$ cat src/rtl/irq_pending_arbiter.sv
// -----------------------------------------------------------------------------
// irq_pending_arbiter
//
// Synchronises eight asynchronous interrupt request lines, captures them into
// a sticky pending register and presents the highest-priority unmasked
// pending line to a consumer through a valid/ack handshake.
//
// Parameters
//   SYNC_STAGES  input synchronizer depth (2 or 3)
//
// Ports
//   clk        rising-edge clock
//   rst        asynchronous active-high reset (forces outputs immediately)
//   irq_in     asynchronous request lines, bit 7 is highest priority
//   mask       mask[i]=1 keeps line i out of arbitration, not out of pending
//   irq_ack    consumer acknowledge of the presented request
//   irq_valid  a request is presented on irq_id
//   irq_id     binary index of the presented request
//   pending    raw (unmasked) pending register
//
// Build option
//   IRQ_EDGE_DETECT_EN  when defined, a line pends on a 0->1 transition of its
//                       synchronised value; otherwise it pends while high.
// -----------------------------------------------------------------------------
module irq_pending_arbiter #(
  parameter int SYNC_STAGES = 2
) (
  input  logic       clk,
  input  logic       rst,
  input  logic [7:0] irq_in,
  input  logic [7:0] mask,
  input  logic       irq_ack,
  output logic       irq_valid,
  output logic [2:0] irq_id,
  output logic [7:0] pending
);

  typedef enum logic {
    IDLE    = 1'b0,
    PRESENT = 1'b1
  } state_e;

  // Index of the highest set bit; later (higher) bits overwrite earlier ones.
  function automatic logic [2:0] prio_idx(input logic [7:0] vec);
    logic [2:0] idx;
    idx = 3'd0;
    for (int i = 0; i < 8; i++) begin
      if (vec[i]) begin
        idx = i[2:0];
      end else begin
        idx = idx;
      end
    end
    return idx;
  endfunction

  logic [SYNC_STAGES-1:0][7:0] sync_q, sync_d;
  logic [7:0] sync_out_s;
  logic [7:0] set_ev_s;
  logic [7:0] eligible_s;
  logic [7:0] clr_s;
  logic [7:0] pending_q, pending_d;
  logic       irq_valid_q, irq_valid_d;
  logic [2:0] irq_id_q, irq_id_d;
  state_e     state_q, state_d;

`ifdef IRQ_EDGE_DETECT_EN
  logic [7:0] hist_q, hist_d;

  // Edge mode: pend only on a rising transition of the synchronised line.
  // The history flop resets to 0, so a line high at reset release counts once.
  always_comb begin
    hist_d   = sync_out_s;
    set_ev_s = sync_out_s & ~hist_q;
  end

  // Edge-history register.
  always_ff @(posedge clk or posedge rst) begin
    if (rst) begin
      hist_q <= 8'h00;
    end else begin
      hist_q <= hist_d;
    end
  end
`else
  // Level mode: a high synchronised line keeps re-pending every cycle.
  always_comb begin
    set_ev_s = sync_out_s;
  end
`endif

  // Synchronizer shift, arbitration FSM and pending-register next state.
  always_comb begin
    sync_d[0] = irq_in;
    for (int s = 1; s < SYNC_STAGES; s++) begin
      sync_d[s] = sync_q[s-1];
    end
    sync_out_s = sync_q[SYNC_STAGES-1];

    eligible_s  = pending_q & ~mask;
    clr_s       = 8'h00;
    state_d     = state_q;
    irq_valid_d = irq_valid_q;
    irq_id_d    = irq_id_q;

    case (state_q)
      IDLE: begin
        if (|eligible_s) begin
          irq_id_d    = prio_idx(eligible_s);
          irq_valid_d = 1'b1;
          state_d     = PRESENT;
        end else begin
          // irq_id keeps its last value while nothing is presented
          irq_valid_d = 1'b0;
        end
      end
      PRESENT: begin
        // id/valid frozen here regardless of mask or pending changes
        if (irq_ack) begin
          clr_s       = 8'h01 << irq_id_q;
          irq_valid_d = 1'b0;
          state_d     = IDLE;
        end else begin
          state_d = PRESENT;
        end
      end
      default: begin
        irq_valid_d = 1'b0;
        state_d     = IDLE;
      end
    endcase

    // a coincident set event beats the ack clear
    pending_d = (pending_q & ~clr_s) | set_ev_s;
  end

  // State, output and synchronizer registers.
  always_ff @(posedge clk or posedge rst) begin
    if (rst) begin
      sync_q      <= '0;
      pending_q   <= 8'h00;
      irq_valid_q <= 1'b0;
      irq_id_q    <= 3'd0;
      state_q     <= IDLE;
    end else begin
      sync_q      <= sync_d;
      pending_q   <= pending_d;
      irq_valid_q <= irq_valid_d;
      irq_id_q    <= irq_id_d;
      state_q     <= state_d;
    end
  end

  assign irq_valid = irq_valid_q;
  assign irq_id    = irq_id_q;
  assign pending   = pending_q;

endmodule

$ cat config.mk
export PLATFORM = ihp-sg13g2
export DESIGN_NAME = irq_pending_arbiter
export DESIGN_NICKNAME = d
export VERILOG_FILES = /design/src/rtl/irq_pending_arbiter.sv
export SDC_FILE = /design/constraint.sdc
export NUM_CORES = 1
export LEC_CHECK = 0
export BUFFER_PORTS_ARGS = -buffer_cell sg13g2_buf_2
export CORE_MARGIN = 22
export CORE_UTILIZATION = 45
export DETAILED_ROUTE_END_ITERATION = 8
export PLACE_DENSITY = 0.77
export SLEW_MARGIN = 5
export SYNTH_ARGS = -nofsm -noshare
export SYNTH_HDL_FRONTEND = slang
export SYNTH_SLANG_ARGS = --single-unit
export TNS_END_PERCENT = 50
$ cat constraint.sdc
create_clock -name clk -period 1.1 [get_ports clk]
set_clock_uncertainty 0.2 [all_clocks]
set_input_delay 0.33 -clock clk [delete_from_list [all_inputs] [get_ports clk]]
set_output_delay 0.33 -clock clk [all_outputs]
set_load 0.01 [all_outputs]
### Yosys cells after proc, flatten, opt, wreduce, memory -nomap -nowiden

Cells that the tools add are included.

| storage, ports and cells | value |
|---|---|
| flip-flop bits (word level) | 29 |
| output and inout bits | 12 |
| logic and storage cells | 30 |
| bits of input ports | 19 |

| cells by class | value |
|---|---|
| reductions and logical operators | 2 |
| mux-type cells | 14 |
| eq/ne operators | 1 |
| bitwise gates (word level) | 6 |
| shift operators | 1 |

Operator list:

| kind | count |
|---|---|
| $mux W3 | 6 |
| $and A8 B8 Y8 | 2 |
| $mux W8 | 2 |
| $not A8 Y8 | 2 |
| $or A8 B8 Y8 | 1 |
| $reduce_or A8 Y1 | 1 |
| $shl A1 B3 Y8 const A | 1 |
| $mux W1 | 4 |
| $pmux W1 S2 | 2 |
| $ne A2 B2 Y1 const B | 1 |
| $reduce_and A2 Y1 | 1 |
| $not A1 Y1 | 1 |

### Logic depth before layout (Yosys ltp)

Gate-level depths: netlist of the first run.

| logic depth | value |
|---|---|
| depth in word-level cells | 9 |
| gate-level depth with buffers | 4 |
| mapped depth without buffers | 4 |

### Least setup slack after synthesis of the first run

Ideal clock, no wire load.

| timing path | value |
|---|---|
| kind | in2reg |
| start point | input mask[3] |
| end point | register irq_id_q[0] (netlist: irq_id[0]) |
| setup slack | -0.001 ns |
| stages | 4 |
| setup time | 0.118 ns |
| data required time | 0.782 ns |
| arrival | 0.783 ns |
| path buffers | 0 |
| cell sequence | nor2b_2 -> nor4_2 -> a21oi_2 -> mux2_1 |

| on the way | value |
|---|---|
| longest elaborated chain between the ends | 7 |
| elaborated cells on any way between the ends | 9 |
| those cells by class | mux: 5; bitwise: 2; reduce/logical: 2 |

RTL lines:

| element | RTL line | RTL |
|---|---|---|
| start, declared | 31 | `input logic [7:0] mask,` |
| $not A8 Y8 (*) | 100 | `eligible_s = pending_q & ~mask;` |
| $and A8 B8 Y8 (*) | 100 |  |
| $mux W3 (5 in series) | 48 | `if (vec[i]) begin` |
| end signal, assigned | 149 | `irq_id_q <= irq_id_d;` |
| end, declared | 64 | `logic [2:0] irq_id_q, irq_id_d;` |

Mark *: on every way between the ends. The rest lies on a longest branch, timed or not.
A chain may end at the register's enable or synchronous reset.

### Worst setup path in the final report of the first run

| timing path | value |
|---|---|
| start point | register pending_q[2] (netlist: pending[2]) |
| end point | output pending[2] |

RTL lines:

| element | RTL line | RTL |
|---|---|---|
| start, declared | 62 | `logic [7:0] pending_q, pending_d;` |
| start signal, assigned | 147 | `pending_q <= pending_d;` |
| end, declared | 35 | `output logic [7:0] pending` |

No word-level cell between the ends.

==> qor.txt, run 1 <==
non-filler cells, final -> 161
Fmax -> 905 MHz
worst r2r path cells -> 4
Final Hold Fails -> 2
Slew @ Worst Pin -> 0.180 ns
Metal2 WL -> 2.05 mm
max-cap viol count -> 0
Mean Syn Cell Area -> 23.9 um^2
total number of vias -> 841
CP arrival -> 0.57 ns
TritonCTS clock tree -> done
most used cell, CP -> buf_8
status -> finished, violations left
Mapped Area -> 1960 um^2
most frequent cell after synthesis -> dfrbpq_1
Slowest-stage cell, CP -> dfrbpq_2
Port Buf Inserts -> 30
prevailing post-synth register cell -> dfrbpq_1
Cell Rows -> 17
crit start category -> flip-flop
Setup WS post-layout -> -0.00449 ns
P per Cell Area -> 925 nW/um^2
CP max stage delay -> 0.20 ns
dominant cell type by area after synthesis -> dfrbpq_1
Hold Slack -> -0.00274 ns
Core Region -> 4230 um^2
Tap Cells -> 0
post-synth cell types -> 15
Root Driver -> buf_2
Clock Path Buffers -> 2
Routed WL per cell -> 23.5 um
post-synth top area share -> 72.4%
Post-Syn Instances -> 82
violated checks -> negative hold slack, negative setup slack
gr ovfl total -> 0
pre-CTS WS -> -0.131 ns
Reg2Reg Setup Slack -> -0.004 ns
Seq/Total Area, Yosys -> 72.4%
final setup violation count -> 1
DRT iter0 DRCs -> 56
Final Cell Area -> 2810 um^2
final net count -> 179
pin count of the biggest net entering global routing -> 9
max-fanout violation count -> 0
Die ar. -> 12,100 um^2
multi-input logic area -> 539 um^2
CP required -> 0.57 ns
worst setup path class -> flip-flop to primary output
Residual DRC -> 0
GRT Total Usage -> 4.38%
synth-to-layout area growth -> 43.1%
RSZ-0062 raised after global routing -> yes
Initial Utilization -> 46.4%
syn_nets -> 101
layout cell share with drive strength beyond 1 -> 39.8%
routed wl Metal4 -> 212 um
reg-to-reg startpoint -> pending[4]$_DFF_PP0_
Buf/Inv on CP -> 2
Hold Path Depth -> 0
I/O pin total -> 31
r2r endpoint -> irq_id[1]$_DFFE_PP0P_
Top delay family on crit path -> flip-flops
CP Capture Type -> primary output
hold path start -> sync_d[10]$_DFF_PP0_
largest cells by area after synthesis -> dfrbpq_1 (72%), nand2b_1 (7.9%), o21ai_1 (5.6%), nor2b_2 (2.6%), nor4_2 (2.2%)
Hold Path Class -> flip-flop to flip-flop
yosys warns -> 1
htree depth -> 3
fillcell total -> 208
Worst Hold Endpoint -> set_ev_s[2]$_DFF_PP0_
antenna-violating nets left -> 0
Peak VDD IR -> 0.00580 V
GPL Wtd Cong -> 0.534
DP Area -> 2380 um^2
Metal3 wire length -> 1.53 mm
antenna cells -> 0
Max-Slew Margin vs Limit -> 92.8%
number of synthesized register bits -> 29
final core utilization -> 66.4%
vias in the first global route -> 838
antenna violations before repair -> 0
storage element area -> 1440 um^2
global-route wire length before repair -> 5.49 mm
clock edge transition at the registers on the reported setup and hold paths -> 0.05 ns
Setup TNS -> -0.00449 ns
commonest cells in the netlist -> dfrbpq_1 (29), nand2b_1 (17), o21ai_1 (12)
Detailed Route WL -> 3.79 mm
dpl hpwl -> 2.70 mm
die span in x -> 110 um
Inserted Clock Buffers -> 9
CTS sink count -> 29
Placed Cells -> 129
final slew viol count -> 0
Critical Path Fanout Max -> 3
critical-path cell list -> buf_8, buf_8
clock latency on the worst-skew pair -> 0.22 ns
die height -> 110 um
Leakage Power -> 110 nW
drt pass-1 iters -> 4
Vias/cell -> 5.22
post-route minimum period -> 1.10 ns
Tcrit/Tclk final -> 100%
==> layout by cell type, fill, tap and decap left out <==
cell type / synthesis / final
nand2_1: 2 / 2
buf_1: 0 / 17
a21oi_1: 2 / 2
nor4_2: 2 / 2
nand3_1: 1 / 1
mux2_1: 2 / 2
dfrbpq_1: 29 / 20
nor2_1: 2 / 2
dlygate4sd3_1: 0 / 13
buf_2: 0 / 41
nand2b_1: 17 / 17
buf_4: 0 / 2
nor2b_2: 4 / 5
o21ai_1: 12 / 12
a21oi_2: 1 / 1
buf_8: 0 / 3
nor2b_1: 4 / 3
nand3b_1: 2 / 2
or2_1: 1 / 1
inv_2: 0 / 1
inv_1: 1 / 3
dfrbpq_2: 0 / 9
==> sequential cells by signal, indices dropped and copies added (netlist names) <==
register   flops
irq_id         3
irq_valid      1
pending        8
set_ev_s       8
state_q        1
sync_d         8
==> power by group <==
| part | internal [mW] | switching (mW) | total [mW] |
|---|---|---|---|
| Combinational | 0.305 | 0.274 | 0.580 |
| Clock | 0.168 | 0.229 | 0.397 |
| Sequential | 1.57 | 0.0468 | 1.62 |
| Total | 2.05 | 0.550 | 2.60 |
==> worst max-delay path by stage <==
stage,startpoint,slack [ns],cells past startpoint,to
floorplan,mask[3],-0.001,4,irq_id[0]$_DFFE_PP0P_
global placement,mask[2],-0.08,5,irq_id[0]$_DFFE_PP0P_
detailed placement,mask[6],-0.13,5,irq_id[1]$_DFFE_PP0P_
CTS,pending[2]$_DFF_PP0_,-0.02,2,pending[2]
global route,pending[2]$_DFF_PP0_,-0.05,2,pending[2]
finish,pending[2]$_DFF_PP0_,-0.004,2,pending[2]
==> per-layer routing <==
layer | track usage, % | part of all wire, % | up-vias
Metal1 | - | - | 454
Metal2 | 11.5 | 54 | 353
Metal3 | 6.52 | 40 | 34
Metal4 | 0.198 | 5.6 | 0
Metal5 | 0 | 0 | -
==> layout make-up <==
class | instances | share of cell area (%)
clock inverters | 3 | 0.582
clock buffers | 9 | 2.91
multi-input cells | 52 | 19.2
flip-flops and latches | 29 | 51.2
inverters | 1 | 0.259
repair buffers | 67 | 25.9
==> through the flow <==
step	power, mW	hold WS, ns
floorplan	1.88	-0.0164
global placement	2.09	-0.0161
detailed placement	2.11	-0.0158
CTS	2.57	0.000589
global route	2.72	0.00751
finish	2.60	-0.00274
==> cells by family after synthesis <==
group	after synthesis	share of synthesized area [%]
and+or+nand+nor	35	18.2
DFF	29	72.4
AOI/OAI and AO/OA	15	7.22
muxes	2	1.85
buffers and inverters	1	0.278
==> timing repair <==
item | in CTS | in global routing
hold buffers | 13 | 0
gates cloned | 0 | 0
pin swaps | 1 | 3
resized for setup | 5 | 10
setup endpoints to repair | 4 | 16
setup buffers | 2 | 5
hold endpoints to repair | 13 | 0
No activity file was read; power rests on OpenSTA's default activity.
==> inputs of run 2 (changes only) <==
--- a/config.mk
+++ b/config.mk
@@ -9,7 +9,7 @@
 export CORE_MARGIN = 22
 export CORE_UTILIZATION = 45
 export DETAILED_ROUTE_END_ITERATION = 8
-export PLACE_DENSITY = 0.77
+export PLACE_DENSITY = 0.74
 export SLEW_MARGIN = 5
 export SYNTH_ARGS = -nofsm -noshare
 export SYNTH_HDL_FRONTEND = slang
==> constraint.sdc (replaced) <==
create_clock -name clk -period 1.02 [get_ports clk]
set_clock_uncertainty 0.2 [all_clocks]
set_input_delay 0.306 -clock clk [delete_from_list [all_inputs] [get_ports clk]]
set_output_delay 0.306 -clock clk [all_outputs]
set_load 0.01 [all_outputs]
==> run 2 against run 1 <==
The flow still finishes with violations (negative hold slack, negative setup slack). Die area did not move. First-iteration DRC count fell by 43%. Critical path depth rose by 2. Global-route usage rose by 0.094 points. Combinational power rose by 31%. Sequential power rose by 9%. Clock power rose by 11%. Non-clock buffer count rose by 5. Register-to-register slack got worse by 0.09 ns. Count of clock-buffer cells in the layout did not move. Cell area rose by 6.4%. Critical path type is now flip-flop to flip-flop. Critical endpoint is now irq_id[0]$_DFFE_PP0P_.
==> qor.txt, run 2 (synthesis results as in run 1) <==
TritonCTS clock tree -> done
pre-CTS WS -> -0.179 ns
Peak VDD IR -> 0.00591 V
Initial Utilization -> 46.4%
CP Capture Type -> flip-flop
Die ar. -> 12,100 um^2
GPL Wtd Cong -> 0.546
final net count -> 184
Detailed Route WL -> 3.93 mm
CP required -> 0.93 ns
crit path from -> pending[6]$_DFF_PP0_
GRT Total Usage -> 4.47%
htree depth -> 3
dpl hpwl -> 2.76 mm
GR Layer Usage Metal2 -> 11.8%
critical path endpoint -> irq_id[0]$_DFFE_PP0P_
Residual DRC -> 0
total number of vias -> 856
pin count of the biggest net entering global routing -> 9
global-route wire length before repair -> 5.62 mm
RSZ-0062 raised after global routing -> yes
synth-to-layout area growth -> 52.3%
Setup TNS -> -0.688 ns
die span in x -> 110 um
Tap Cells -> 0
fillcell total -> 190
post-route minimum period -> 1.11 ns
Leakage Power -> 104 nW
Max-Slew Margin vs Limit -> 92.6%
final core utilization -> 70.7%
Tcrit/Tclk final -> 109%
antenna violations before repair -> 0
Port Buf Inserts -> 30
die height -> 110 um
commonest non-fill, non-tap cell in the layout -> buf_2
DP Area -> 2430 um^2
Root Driver -> buf_2
worst r2r path cells -> 4
final setup violation count -> 13
Placed Cells -> 132
P per Cell Area -> 991 nW/um^2
antenna cells -> 0
Cell Rows -> 17
Final Cell Area -> 2990 um^2
non-filler cells, final -> 166
max-cap viol count -> 0
highest-count cells in the layout ignoring fill and taps -> buf_2 (35), dfrbpq_1 (23), buf_1 (19)
CTS sink count -> 29
antenna-violating nets left -> 0
Slew @ Worst Pin -> 0.186 ns
worst setup path class -> flip-flop to flip-flop
layout cell share with drive strength beyond 1 -> 41.0%
violated checks -> negative hold slack, negative setup slack
Vias/cell -> 5.16
vias in the first global route -> 871
Fmax -> 900 MHz
I/O pin total -> 31
max-fanout violation count -> 0
final slew viol count -> 0
Final Hold Fails -> 2
Core Region -> 4230 um^2
Reg2Reg Setup Slack -> -0.09 ns
r2r endpoint -> irq_id[0]$_DFFE_PP0P_
clock latency on the worst-skew pair -> 0.23 ns
Clock Path Buffers -> 2
Hold Slack -> -0.00110 ns
reg-to-reg startpoint -> pending[6]$_DFF_PP0_
Metal4 Track Usage GR -> 0.159%
total power -> 2.96 mW
Critical Path Fanout Max -> 4
DRT iter0 DRCs -> 32
Hold Path Class -> flip-flop to flip-flop
GR Util Metal3 -> 6.64%
gr ovfl total -> 0
crit start category -> flip-flop
Inserted Clock Buffers -> 9
drt pass-1 iters -> 4
Setup WS post-layout -> -0.0909 ns
CP arrival -> 1.02 ns
status -> finished, violations left
grt peak-use layer -> Metal2
Routed WL per cell -> 23.7 um
clock edge transition at the registers on the reported setup and hold paths -> 0.05 ns
## run 2: changes by cell type in the layout (fill, tap and decap cells not counted), moves of 2 or more
| cell | delta |
|---|---|
| buf_8 | +11 |
| buf_2 | -6 |
| dlygate4sd3_1 | -4 |
| dfrbpq_1 | +3 |
| dfrbpq_2 | -3 |
| buf_1 | +2 |
| buf_4 | +2 |
## run 2: layout make-up
cell class / count / area [um^2] / share of cell area [%]
Clock buffer: 9 / 81.6 / 2.73
Multi-Input combinational cell: 52 / 541 / 18.1
Inverter: 1 / 7.26 / 0.243
Clock inverter: 3 / 16.3 / 0.547
Timing Repair Buffer: 72 / 909 / 30.4
Sequential cell: 29 / 1430 / 47.9
## run 2: critical path, stage by stage (launching register included)
cell and delay, ns:
dfrbpq_2 0.20, nor2b_1 0.09, nor4_2 0.21, a21oi_2 0.13, mux2_1 0.16
## run 2: worst min path at each step
stage / start / endpoint / depth (start not counted)
floorplan: sync_d[8]$_DFF_PP0_ / set_ev_s[0]$_DFF_PP0_ / 0
global placement: sync_d[9]$_DFF_PP0_ / set_ev_s[1]$_DFF_PP0_ / 0
detailed placement: sync_d[12]$_DFF_PP0_ / set_ev_s[4]$_DFF_PP0_ / 0
CTS: sync_d[10]$_DFF_PP0_ / set_ev_s[2]$_DFF_PP0_ / 0
global route: sync_d[14]$_DFF_PP0_ / set_ev_s[6]$_DFF_PP0_ / 0
finish: sync_d[14]$_DFF_PP0_ / set_ev_s[6]$_DFF_PP0_ / 0
## run 2: power breakdown
part | total (mW) | switching (mW) | internal, mW
registers | 1.76 | 0.0669 | 1.69
clock network | 0.440 | 0.259 | 0.181
logic | 0.761 | 0.298 | 0.463
total | 2.96 | 0.624 | 2.34
## run 2: routing by layer
layer | part of all wire (%) | wire (um)
Metal2 | 57 | 2230
Metal4 | 2.3 | 90
Metal3 | 41 | 1610
Metal5 | 0 | 0
## run 2: repair_timing
item	CTS	global route
endpoints found under the hold margin	9	0
hold buffers	9	0
pin swaps	1	6
resized for setup	15	14
setup endpoints to repair	13	18
setup buffers	6	7
==> inputs of run 3 (changes only) <==
--- a/config.mk
+++ b/config.mk
@@ -5,7 +5,8 @@
 export SDC_FILE = /design/constraint.sdc
 export NUM_CORES = 1
 export LEC_CHECK = 0
-export BUFFER_PORTS_ARGS = -buffer_cell sg13g2_buf_2
+export BUFFER_PORTS_ARGS = -buffer_cell sg13g2_buf_4
+export CAP_MARGIN = 20
 export CORE_MARGIN = 22
 export CORE_UTILIZATION = 45
 export DETAILED_ROUTE_END_ITERATION = 8
==> run 3 against run 2 <==
Register-to-register slack is essentially flat. Highest routed layer unchanged. Worst setup slack gained 0.011 ns. The run ends with negative setup slack unresolved. Cell area grew 5.2%. Sequential power is essentially flat. Largest power group unchanged. Critical path depth grew 1. Count of clock-buffer cells in the layout is the same. Routed wire length shrank 3.4%.
==> qor.txt, run 3 (synthesis results as in run 1) <==
final setup violation count -> 13
Net Sw Frac -> 20.2%
Peak VDD IR -> 0.00892 V
highest-count cells in the layout ignoring fill and taps -> dfrbpq_1 (23), buf_4 (21), buf_1 (20)
Die ar. -> 12,100 um^2
max-cap viol count -> 0
post-route minimum period -> 1.10 ns
layout cell share with drive strength beyond 1 -> 39.4%
Slew @ Worst Pin -> 0.144 ns
global-route wire length before repair -> 5.93 mm
Reg2Reg Setup Slack -> -0.08 ns
final slew viol count -> 0
Cell Int Power -> 2.38 mW
Critical Path Fanout Max -> 4
vias in the first global route -> 884
fillcell total -> 166
Clock Path Buffers -> 2
I/O pin total -> 31
commonest non-fill, non-tap cell in the layout -> dfrbpq_1
Final Hold Fails -> 0
Fmax -> 909 MHz
Root Driver -> buf_2
Core Region -> 4230 um^2
GPL Wtd Cong -> 0.531
TritonCTS clock tree -> done
max-fanout violation count -> 0
critical path endpoint -> irq_id[1]$_DFFE_PP0P_
Cell Rows -> 17
RSZ-0062 raised after global routing -> yes
Initial Utilization -> 46.4%
antenna-violating nets left -> 0
clock latency on the worst-skew pair -> 0.22 ns
Residual DRC -> 0
antenna violations before repair -> 0
crit start category -> flip-flop
CP required -> 0.92 ns
Detailed Route WL -> 3.80 mm
total number of vias -> 856
non-filler cells, final -> 170
CTS sink count -> 29
reg-to-reg startpoint -> pending[5]$_DFF_PP0_
die height -> 110 um
htree depth -> 3
CP Capture Type -> flip-flop
Routed WL per cell -> 22.3 um
Leakage Power -> 101 nW
die span in x -> 110 um
P per Cell Area -> 950 nW/um^2
share of power burned in registers -> 59.1%
Clock power frac -> 14.1%
Sw Pwr -> 0.604 mW
Vias/cell -> 5.04
pin count of the biggest net entering global routing -> 9
CP arrival -> 1.00 ns
gr ovfl total -> 0
violated checks -> negative setup slack
crit path from -> pending[5]$_DFF_PP0_
r2r endpoint -> irq_id[1]$_DFFE_PP0P_
drt pass-1 iters -> 4
Port Buf Inserts -> 30
Max-Slew Margin vs Limit -> 94.3%
final core utilization -> 74.3%
combinational cell fraction of total power -> 26.8%
synth-to-layout area growth -> 60.1%
Setup WS post-layout -> -0.0798 ns
Tap Cells -> 0
worst setup path class -> flip-flop to flip-flop
hold path start -> sync_d[10]$_DFF_PP0_
dpl hpwl -> 2.81 mm
status -> finished, violations left
antenna cells -> 0
worst r2r path cells -> 5
GRT Total Usage -> 4.68%
Inserted Clock Buffers -> 9
DRT iter0 DRCs -> 31
Tcrit/Tclk final -> 108%
Hold Path Class -> flip-flop to flip-flop
final net count -> 188
Placed Cells -> 133
clock edge transition at the registers on the reported setup and hold paths -> 0.05 ns
[run 3: what timing repair did]
action | in CTS | in global routing
hold buffers | 13 | 0
endpoints found under the setup margin | 14 | 17
setup buffers | 9 | 3
pin swaps | 0 | 0
gates cloned | 0 | 0
endpoints found under the hold margin | 13 | 0
resized for setup | 23 | 6
[run 3: layout make-up]
class,instances,area (um^2),area share (%)
flip-flops and latches,29,1430,45.6
repair buffers,76,1070,33.9
multi-input cells,52,539,17.2
clock buffers,9,81.6,2.60
clock inverters,3,16.3,0.520
inverters,1,7.26,0.231
[run 3: worst min-delay path by stage]
stage	to	slack (ns)	cells past startpoint
floorplan	set_ev_s[0]$_DFF_PP0_	-0.02	0
global placement	set_ev_s[7]$_DFF_PP0_	-0.02	0
detailed placement	set_ev_s[3]$_DFF_PP0_	-0.02	0
CTS	set_ev_s[2]$_DFF_PP0_	0.003	0
global route	set_ev_s[2]$_DFF_PP0_	0.01	0
finish	set_ev_s[2]$_DFF_PP0_	0.001	0
[run 3: critical path: stages (launching register included)]
cell and delay [ns]:
dfrbpq_1 0.18, buf_1 0.07, nor2b_2 0.09, nor4_2 0.15
a21oi_2 0.13, mux2_1 0.16
[run 3: per-stage QoR]
stage                     hold WS [ns]  setup WS, ns  TNS (ns)  power (mW)  cell area (um^2)
after global routing            0.0105        -0.118     -1.33        3.12              3140
after floorplan                -0.0164       -0.0570    -0.125        2.03              1960
final                          0.00136       -0.0798    -0.578        2.98              3140
after detailed placement       -0.0158        -0.181    -0.978        2.35              2580
after global placement         -0.0161        -0.150    -0.785        2.33              2580
after CTS                      0.00284       -0.0783    -0.660        2.93              3070
[run 3: power groups by stage]
stage	registers (mW)	clock network [mW]	logic [mW]
3_3_place_gp	1.77	0	0.560
5_1_grt	1.78	0.486	0.860
3_5_place_dp	1.78	0	0.572
6_report	1.76	0.421	0.800
2_1_floorplan	1.79	0	0.235
4_1_cts	1.75	0.434	0.747
[run 3: per-layer routing]
layer	vias up	GRT usage [%]	wire, um
Metal1	471	-	-
Metal2	371	12.5	2170
Metal3	14	6.81	1570
Metal4	0	0.159	56
Metal5	-	0	0
